--- config.mk ---
export PLATFORM = asap7
export DESIGN_NAME = frame_update_sequencer
export DESIGN_NICKNAME = d
export VERILOG_FILES = /design/src/rtl/frame_update_sequencer.sv
export SDC_FILE = /design/constraint.sdc
export NUM_CORES = 1
export LEC_CHECK = 0
export ABC_AREA = 1
export BUFFER_PORTS_ARGS = -buffer_cell BUFx4_ASAP7_75t_R
export CAP_MARGIN = 30
export CORE_MARGIN = 1
export CORE_UTILIZATION = 45
export CORNER = TC
export DETAILED_ROUTE_END_ITERATION = 16
export PLACE_DENSITY = 0.71
export SLEW_MARGIN = 25
export SYNTH_ARGS = -nofsm -noshare
export SYNTH_HDL_FRONTEND = slang
export SYNTH_SLANG_ARGS = --single-unit
--- constraint.sdc ---
# times in ps, capacitances in fF
create_clock -name clk -period 269 [get_ports clk]
set_clock_uncertainty 5 [all_clocks]
set_input_delay 53.8 -clock clk [delete_from_list [all_inputs] [get_ports clk]]
set_output_delay 53.8 -clock clk [all_outputs]
set_load 0.5 [all_outputs]
--- src/rtl/frame_update_sequencer.sv ---
// Frame update sequencer: turns the frame-rate divider tick into a game-logic
// update handshake followed by a draw handshake. One late frame is queued;
// further late frames are dropped, counted and flagged. Optional handshake
// timeout aborts a stuck frame.
module frame_update_sequencer #(
  parameter int FRAME_CNT_W = 16,
  parameter int TIMEOUT     = 1_000_000,
  parameter int DROP_CNT_W  = 8
) (
  input  logic                   clk,
  input  logic                   rst,
  input  logic                   frame_en,
  output logic                   update_req,
  input  logic                   update_done,
  output logic                   draw_req,
  input  logic                   draw_done,
  output logic                   busy,
  output logic [FRAME_CNT_W-1:0] frame_count,
  output logic [DROP_CNT_W-1:0]  drop_count,
  output logic                   overrun,
  output logic                   timeout_err,
  input  logic                   clear_flags
);

  // Timer only needs to reach TIMEOUT-1; keep at least one bit when disabled.
  localparam int TMR_W = (TIMEOUT > 1) ? $clog2(TIMEOUT) : 1;
  localparam logic [TMR_W-1:0] TMR_LAST = TMR_W'((TIMEOUT > 0) ? TIMEOUT - 1 : 0);

  typedef enum logic [1:0] {
    IDLE   = 2'd0,
    UPDATE = 2'd1,
    DRAW   = 2'd2
  } state_t;

  state_t           state;
  logic             pending;
  logic [TMR_W-1:0] timer;

  logic in_hs;     // in either handshake state
  logic upd_ack;   // update_done accepted this cycle
  logic drw_ack;   // draw_done accepted this cycle
  logic tmr_exp;   // handshake has run out of time with no done
  logic late;      // frame tick arriving while a frame is in flight
  logic drop;      // late tick with the queue slot already taken

  // Event decode: done inputs only count in their own state; a tick that
  // coincides with an accepted draw_done starts the next frame instead of
  // being treated as late.
  always_comb begin
    in_hs   = (state != IDLE);
    upd_ack = (state == UPDATE) && update_done;
    drw_ack = (state == DRAW) && draw_done;
    tmr_exp = (TIMEOUT != 0) && in_hs && (timer == TMR_LAST) && !upd_ack && !drw_ack;
    late    = frame_en && in_hs && !drw_ack;
    drop    = late && pending;
  end

  // Sequencer FSM with registered request/busy outputs, queue slot, timer,
  // frame counter and sticky error reporting.
  always_ff @(posedge clk or posedge rst) begin
    if (rst) begin
      state       <= IDLE;
      pending     <= 1'b0;
      timer       <= '0;
      update_req  <= 1'b0;
      draw_req    <= 1'b0;
      busy        <= 1'b0;
      frame_count <= '0;
      drop_count  <= '0;
      overrun     <= 1'b0;
      timeout_err <= 1'b0;
    end else begin
      // NOTE: non-blocking assignments throughout, so every right-hand side
      // sees the pre-edge value and later assignments in this block simply
      // override the defaults made above them.
      timer <= in_hs ? timer + 1'b1 : '0;

      if (late && !pending) begin
        pending <= 1'b1;
      end

      case (state)
        IDLE: begin
          if (frame_en || pending) begin
            state      <= UPDATE;
            update_req <= 1'b1;
            busy       <= 1'b1;
            pending    <= 1'b0;
            timer      <= '0;
          end
        end

        UPDATE: begin
          if (upd_ack) begin
            state      <= DRAW;
            update_req <= 1'b0;
            draw_req   <= 1'b1;
            timer      <= '0;
          end else if (tmr_exp) begin
            state      <= IDLE;
            update_req <= 1'b0;
            busy       <= 1'b0;
            pending    <= 1'b0;
            timer      <= '0;
          end
        end

        DRAW: begin
          if (drw_ack) begin
            frame_count <= frame_count + 1'b1;
            draw_req    <= 1'b0;
            timer       <= '0;
            if (pending || frame_en) begin
              // Queued frame starts now; a coincident tick refills the slot.
              state      <= UPDATE;
              update_req <= 1'b1;
              pending    <= pending && frame_en;
            end else begin
              state <= IDLE;
              busy  <= 1'b0;
            end
          end else if (tmr_exp) begin
            state    <= IDLE;
            draw_req <= 1'b0;
            busy     <= 1'b0;
            pending  <= 1'b0;
            timer    <= '0;
          end
        end

        default: begin
          state      <= IDLE;
          update_req <= 1'b0;
          draw_req   <= 1'b0;
          busy       <= 1'b0;
          pending    <= 1'b0;
          timer      <= '0;
        end
      endcase

      // Sticky flags: a set event in the same cycle as clear_flags wins.
      overrun     <= (overrun && !clear_flags) || drop;
      timeout_err <= (timeout_err && !clear_flags) || tmr_exp;

      if (drop) begin
        if (clear_flags) begin
          drop_count <= DROP_CNT_W'(1);
        end else if (!(&drop_count)) begin
          drop_count <= drop_count + 1'b1;
        end
      end else if (clear_flags) begin
        drop_count <= '0;
      end
    end
  end

endmodule

==> flow_summary.yaml, run 1 <==
floorplanning:
  die_x_um: 12.70
  dieArea_um2: 161.3
  die_y_um: 12.70
  pin_count: 35
  num_rows: 39
  core_um2: 112.0
  start_util_pct: 45.98
setup_path:
  cp_common_cell: "NAND2x2"
  path_class: "reg -> reg"
  worstSetupEndpointType: "register"
  cp.arrival_ps: 300
  cp_max_fo: 6
  start_kind: "register"
  crit_buf_inv: 2
  crit_family: "simple AND/OR/NAND/NOR gates"
  crit_slowest_cell: "DFFASRHQNx1"
  worstPathCellList: "BUFx3, NAND3x1, NAND2x1, NOR2x2, NAND2x2, NAND2x2, BUFx6f, AOI21x1"
  cp.required_ps: 307
  cpPeakStageDelay_ps: 77
cts:
  clock_latency_ps: 61
  numCtsBuffers: 5
  path_clk_slew_ps: 32
  cts_sinks: 52
  root_buffer: "BUFx4"
  cts_tree: "done"
  htree_levels: 2
  clockBufferDepth: 2
route:
  routed_wl_um: 859
  ant_nets: 0
  first_iter_violations: 68
  drt-vias-per-instance: 5.715
  firstDrtPassIters: 3
  vias: 3366
  drc_errors: 0
  wl_per_cell_um: 1.458
sta:
  rsz0062_at_grt: "true"
  whs_ps: 10.99
  slew_viol_final: 0
  layout_min_cycle_time_ps: 261.8
  maxSlewHeadroom_pct: 68.78
  worstMarginPinSlew_ps: 99.92
  period_share_pct: 97.33
  final_hold_viol_count: 0
  setup_viol: 0
  fmax_mhz: 3820
  postLayoutSetupSlackWorst_ps: 7.192
logic_synthesis:
  async_reset_ff_share_pct: 100.0
  synth.most_common_cell: "INVx1"
  yosys.area_share.adder_pct: 0
  netlist_top_cells_count: "INVx1, NOR2x1, DFFASRHQNx1, NAND2x1, XOR2x2"
  ys_top_cells_by_area: "DFFASRHQNx1, NOR2x1, NAND2x1"
  syn_avg_cell_area_um2: 0.1345
  synth_area_um2: 51.51
  synth_top_area_share_pct: 38.27
  yosys_register_bits: 52
  synth_xor_area_share_pct: 6.538
  yosys_warnings: 1
  synth_largest_area_cell: "DFFASRHQNx1"
  synth_comb_area_leader: "simple AND/OR/NAND/NOR gates"
  synthCells: 383
  yosysSeqAreaShare_pct: 38.27
  synth.distinct_cells: 33
  synth_ff_type: "DFFASRHQNx1"
  synth-simple-area-share_pct: 37.53
  synth_compound_area_share_pct: 9.256
power:
  powerDensity_nw_per_um2: 11000
  finalPower_uw: 702.5
  p_leak_uw: 0.05076
  peakVddDrop_v: 0.004948
grt:
  grt_pass1_vias: 3233
  gr-total-overflow: 0
  grtUsageTotal_pct: 6.786
  grt_pass1_wl_mm: 1.471
  grt_max_degree: 32
run:
  cap_violations: 0
place:
  globalplace.congestion: 0.5501
  port_buffers: 34
  hpwl_um: 690.8
  place_ws_ps: -3.392
  placed_area_um2: 61.83
layout:
  drive_gt1_share_pct: 30.53
  fillCellCount: 577
  post-route-util_pct: 57.04
  syn_to_final_growth_pct: 24.03
  ff_latch_area_um2: 19.71
  multi_input_area_um2: 27.77
  fin_area_um2: 63.89
  nets: 516
  num_antenna_cells: 0
status:
  status: "complete, no violations"
min_path:
  hold_path_class: "in -> async"
==> sequential cells by signal, indices dropped and copies added (netlist names) <==
signal       cells
timer           20
frame_count     16
drop_count       8
state            2
busy             1
draw_req         1
overrun          1
pending          1
timeout_err      1
update_req       1
==> worst paths after layout <==
| kind | cells past startpoint | end | slack [ps] | start |
|---|---|---|---|---|
| max in group asynchronous | 3 | drop_count[1] | 165 | rst |
| hold reg to reg | 1 | overrun | 49 | overrun |
| hold / removal | 2 | frame_count[3] | 11 | rst |
| setup / recovery | 8 | timer[16] | 7 | state[1] |
| setup reg to reg | 8 | timer[16] | 7 | state[1] |
| min in group clk | 3 | overrun | 17 | clear_flags |
==> repair_timing <==
action,CTS,global route
hold buffers,0,1
endpoints found under the setup margin,9,8
endpoints found under the hold margin,0,1
setup buffers,2,3
resized for setup,0,7
pin swaps,1,8
==> per-stage QoR <==
| step | setup TNS, ps | cells |
|---|---|---|
| 6_report | 0 | 589 |
| 5_1_grt | -2.111 | 589 |
| 4_1_cts | 0 | 585 |
| 3_5_place_dp | -15.39 | 575 |
| 3_3_place_gp | 0 | 575 |
| 2_1_floorplan | 0 | 434 |
==> routing by layer <==
layer  GRT usage [%]  wire length (um)  up-vias
M1                 -                 -     1357
M2             15.67               347     1873
M3             13.88               438      114
M4             1.538                48       22
M5             2.017                24        0
M6                 0                 0        0
M7                 0                 0        -
==> cell type report <==
| class | instances | share of cell area [%] |
|---|---|---|
| clock buffers | 5 | 0.7987 |
| clock inverters | 3 | 0.8444 |
| inverters | 79 | 5.705 |
| multi-input cells | 247 | 43.47 |
| flip-flops and latches | 52 | 30.85 |
| well taps | 78 | 3.560 |
| tie cells | 52 | 3.560 |
| repair buffers | 73 | 11.20 |
==> power by group <==
group	total [uW]	switching [uW]	leakage [uW]	internal [uW]
combinational	338	182	0.0416	155
sequential	239	28.8	0.00813	210
clock	126	83.9	0.00100	41.9
total	703	295	0.0508	407
==> worst reg2reg max path: cells and delay by family, from the launching register on <==
family / cells / stage delay, ps
buf+inv: 2 / 52
flops: 1 / 77
simple gates: 5 / 92
compound gates: 1 / 19
==> cells by family (layout without fill, tap and decap cells) <==
| logic type | after synthesis | after routing |
|---|---|---|
| xor+xnor | 21 | 21 |
| compound gates | 42 | 42 |
| buf+inv | 83 | 160 |
| simple gates | 184 | 184 |
| other cells | 1 | 52 |
| flops | 52 | 52 |
==> cells in the final DEF, fill, tap and decap left out, drive strengths merged <==
| master | instances |
|---|---|
| OR4 | 1 |
| INV | 81 |
| CKINVDC | 1 |
| TIEHI | 52 |
| AO32 | 1 |
| OAI21 | 15 |
| XNOR2 | 1 |
| XOR2 | 20 |
| AOI211 | 1 |
| DFFASRHQN | 52 |
| AOI21 | 15 |
| AND3 | 12 |
| NOR3 | 6 |
| AOI22 | 1 |
| NAND3 | 13 |
| AO21 | 7 |
| NAND2 | 60 |
| BUF | 78 |
| OR3 | 7 |
| AND2 | 14 |
| AND4 | 3 |
| NOR2 | 67 |
| OR2 | 1 |
| OA21 | 1 |
| OA211 | 1 |
No activity file was read; power rests on OpenSTA's default activity.
==> run 2, diff against run 1 <==
CTS_BUF_LIST = BUFx16f_ASAP7_75t_R   (was not set)
==> flow_summary.yaml, run 2 (synthesis results as in run 1) <==
place:
  globalplace.congestion: 0.5501
  placed_area_um2: 61.83
  port_buffers: 34
  hpwl_um: 690.8
power:
  powerDensity_nw_per_um2: 12590
  p_leak_uw: 0.05192
  peakVddDrop_v: 0.005748
  finalPower_uw: 811.4
grt:
  gr-total-overflow: 0
  grt_max_degree: 32
  grt_pass1_vias: 3234
  grtUsageTotal_pct: 6.816
  grt_pass1_wl_mm: 1.475
sta:
  final_hold_viol_count: 0
  whs_ps: 26.20
  setup_tns_ps: 0
  layout_min_cycle_time_ps: 259.1
  worstMarginPinSlew_ps: 100.6
  fmax_mhz: 3859
  setup_viol: 0
  period_share_pct: 96.33
  maxSlewHeadroom_pct: 68.55
  slew_viol_final: 0
  rsz0062_at_grt: "false"
cts:
  htree_levels: 2
  clock_latency_ps: 42
  cts_hold_buf: 0
  root_buffer: "BUFx16f"
  cts_tree: "done"
  clockBufferDepth: 2
  path_clk_slew_ps: 13
  numCtsBuffers: 5
  cts_sinks: 52
layout:
  fin_area_um2: 64.46
  layout_commonest_cell: "INVx1"
  nets: 512
  post-route-util_pct: 57.54
  num_antenna_cells: 0
  largest_reg_flops: 20
  drive_gt1_share_pct: 29.59
  largest-register: "timer"
  final_cell_mix: "INVx1, NOR2x1, DFFASRHQNx1, TIEHIx1, NAND2x1"
  reg_top3: "timer: 20 flops, frame_count: 16 flops, drop_count: 8 flops"
  syn_to_final_growth_pct: 25.13
route:
  m4_length_um: 44
  wl_per_cell_um: 1.468
  first_iter_violations: 57
  firstDrtPassIters: 3
  dr.max_layer_used: "M5"
  vias: 3327
  drt-m2-wl_um: 346
  routed_wl_um: 859
  ant_nets: 0
  m3_length_um: 442
  drt-vias-per-instance: 5.687
  drc_errors: 0
setup_path:
  cp_max_fo: 8
  cpPeakStageDelay_ps: 72
  worstSetupEndpointType: "register"
  cp.required_ps: 287
  cp.arrival_ps: 277
  path_class: "reg -> reg"
  start_kind: "register"
  crit_family: "simple AND/OR/NAND/NOR gates"
  crit_buf_inv: 1
  cp_common_cell: "NAND2x2"
  worstPathCellList: "NOR2x2, NAND2x2, NOR2x2, NAND2x2, NAND2x2, BUFx6f, AOI21x1"
  crit_slowest_cell: "DFFASRHQNx1"
floorplanning:
  die_y_um: 12.70
  num_rows: 39
  die_x_um: 12.70
  start_util_pct: 45.98
  pin_count: 35
  core_um2: 112.0
  dieArea_um2: 161.3
status:
  status: "complete, no violations"
min_path:
  hold_path_class: "in -> reg"
run:
  cap_violations: 0
==> run 2: cell types whose count changed in the layout (fill, tap and decap cells not counted), sizes merged <==
cell	delta
BUF	-4
==> run 2: worst paths after layout <==
path,startpoint,endpoint,slack (ps),cells past startpoint
setup / recovery,timer[0],timer[16],10,7
hold / removal,clear_flags,overrun,26,2
setup reg to reg,timer[0],timer[16],10,7
max in group asynchronous,rst,drop_count[0],143,3
min in group asynchronous,rst,frame_count[3],35,2
hold reg to reg,overrun,overrun,51,1
==> run 2: worst reg2reg max path, stage delays in order (launching register included) <==
cell	delay, ps
DFFASRHQNx1	72
NOR2x2	26
NAND2x2	33
NOR2x2	27
NAND2x2	23
NAND2x2	14
BUFx6f	23
AOI21x1	18
==> run 2: layer usage <==
metal	track usage, %	vias up
M7	0	-
M6	0	0
M5	2.093	0
M4	1.538	22
M3	13.99	108
M2	15.63	1847
M1	-	1350
==> run 2: repair_timing <==
action / CTS / global route
setup buffers: 2 / 0
pin swaps: 1 / 2
resized for setup: 0 / 5
endpoints found under the setup margin: 5 / 6
==> run 2: power breakdown <==
| group | internal, uW | switching [uW] | total, uW |
|---|---|---|---|
| registers | 213 | 28.9 | 242 |
| logic | 154 | 182 | 336 |
| clock network | 137 | 97.4 | 234 |
| total | 503 | 308 | 811 |
==> run 2: layout make-up <==
| type | instances | area [um^2] |
|---|---|---|
| tie | 52 | 2.274 |
| multi-input combinational | 247 | 27.59 |
| fill | 576 | 47.56 |
| clock inverter | 3 | 0.5395 |
| inverter | 79 | 3.645 |
| timing repair buffer | 69 | 6.823 |
| sequential | 52 | 19.71 |
| tap | 78 | 2.274 |
| clock buffer | 5 | 1.604 |
==> run 2: through the flow <==
step                      std cells  setup slack (ps)
after floorplan                 434             6.800
after global placement          575             1.245
after detailed placement        575            -3.392
after CTS                       585             5.807
after global routing            585             1.402
final                           585             9.881
==> run 3, diff against run 2 <==
CORE_UTILIZATION = 50   (was 45)
PLACE_DENSITY = 0.77   (was 0.71)
REMOVE_ABC_BUFFERS = 1   (was not set)
==> flow_summary.yaml, run 3 (synthesis results as in run 1) <==
status:
  status: "complete, no violations"
cts:
  cts_resized: 0
  cts_tree: "done"
  clock_latency_ps: 42
  cts_sinks: 52
  clockBufferDepth: 2
  cts_setup_buffers: 0
  root_buffer: "BUFx16f"
  numCtsBuffers: 5
  path_clk_slew_ps: 13
  cts_hold_buf: 0
  htree_levels: 2
floorplanning:
  dieArea_um2: 147.6
  die_y_um: 12.15
  start_util_pct: 51.06
  core_um2: 100.9
  num_rows: 37
  pin_count: 35
  die_x_um: 12.15
setup_path:
  cp.arrival_ps: 275
  path_class: "reg -> reg"
  worstSetupEndpointType: "register"
  cp_max_fo: 4
  cp.required_ps: 287
  start_kind: "register"
power:
  p_leak_uw: 0.05301
  peakVddDrop_v: 0.005916
  powerDensity_nw_per_um2: 12510
  finalPower_uw: 807.4
layout:
  reg_top3: "timer: 20 flops, frame_count: 16 flops, drop_count: 8 flops"
  ff_latch_area_um2: 19.71
  num_antenna_cells: 0
  largest-register: "timer"
  post-route-util_pct: 63.98
  drive_gt1_share_pct: 29.90
  syn_to_final_growth_pct: 25.30
  layout_commonest_cell: "INVx1"
  final_cell_mix: "INVx1, NOR2x1, DFFASRHQNx1, TIEHIx1, NAND2x1"
  multi_input_area_um2: 27.47
  nets: 520
  fillCellCount: 521
  largest_reg_flops: 20
route:
  drc_errors: 0
  ant_nets: 0
  firstDrtPassIters: 3
  wl_per_cell_um: 1.457
  routed_wl_um: 858
  vias: 3414
  drt-vias-per-instance: 5.796
  first_iter_violations: 51
grt:
  grt_pass1_wl_mm: 1.494
  grt_max_degree: 53
  grt_pass1_vias: 3342
  grtUsageTotal_pct: 7.664
  gr-total-overflow: 0
sta:
  maxSlewHeadroom_pct: 71.20
  worstMarginPinSlew_ps: 92.16
  final_hold_viol_count: 0
  setup_viol: 0
  fmax_mhz: 3890
  slew_viol_final: 0
  period_share_pct: 95.55
  rsz0062_at_grt: "false"
  layout_min_cycle_time_ps: 257.0
min_path:
  hold_path_class: "in -> reg"
place:
  globalplace.congestion: 0.5898
  hpwl_um: 701.8
  port_buffers: 34
run:
  cap_violations: 0
==> run 3: worst paths after layout <==
kind                                  start              end  slack (ps)  depth (start not counted)
worst max-delay path               timer[8]        timer[16]          12                          7
worst min-delay path            clear_flags          overrun          26                          2
worst max register to register     timer[8]        timer[16]          12                          7
worst min register to register      overrun          overrun          51                          1
max in group asynchronous               rst         timer[9]         184                          3
min in group asynchronous               rst  frame_count[12]          42                          3
==> run 3: stage by stage <==
| stage | hold WS, ps | setup TNS [ps] | std cells | worst slack, ps | cell area, um^2 |
|---|---|---|---|---|---|
| after floorplan | 45.57 | -1.530 | 430 | -1.530 | 53.07 |
| after global placement | 51.58 | 0 | 581 | 14.73 | 62.71 |
| after detailed placement | 51.68 | 0 | 581 | 10.43 | 62.71 |
| after CTS | 25.82 | 0 | 589 | 12.59 | 64.55 |
| after global routing | 25.29 | 0 | 589 | 1.334 | 64.55 |
| final | 26.36 | 0 | 589 | 11.96 | 64.55 |
==> run 3: area by class of cell <==
| cell class | instances | area share [%] |
|---|---|---|
| tie | 52 | 3.524 |
| timing repair buffer | 77 | 11.57 |
| clock buffer | 5 | 2.485 |
| inverter | 79 | 5.625 |
| clock inverter | 3 | 0.3614 |
| sequential | 52 | 30.54 |
| multi-input combinational | 247 | 42.56 |
| tap | 74 | 3.343 |
==> run 3: critical path, stage by stage, from the launching register on <==
cell and delay [ps]:
DFFASRHQNx1 70, BUFx3 32, NOR2x1 17, NAND3x1 25, NOR2x1 20, AND3x1 41
NAND2x1 14, AOI21x1 13
==> run 3: power by group <==
part / leakage, uW / switching [uW] / internal [uW]
clock: 0.00281 / 90.3 / 133
combinational: 0.0421 / 185 / 159
sequential: 0.00813 / 26.9 / 213
==> run 3: per-layer routing <==
metal	part of all wire [%]	GRT usage [%]	vias to the layer above	wire, um
M6	0	0	0	0
M2	39	18.02	1880	337
M3	49	15.29	149	424
M4	8.2	1.747	21	70
M7	0	0	-	0
M1	-	-	1364	-
M5	3.0	2.529	0	26
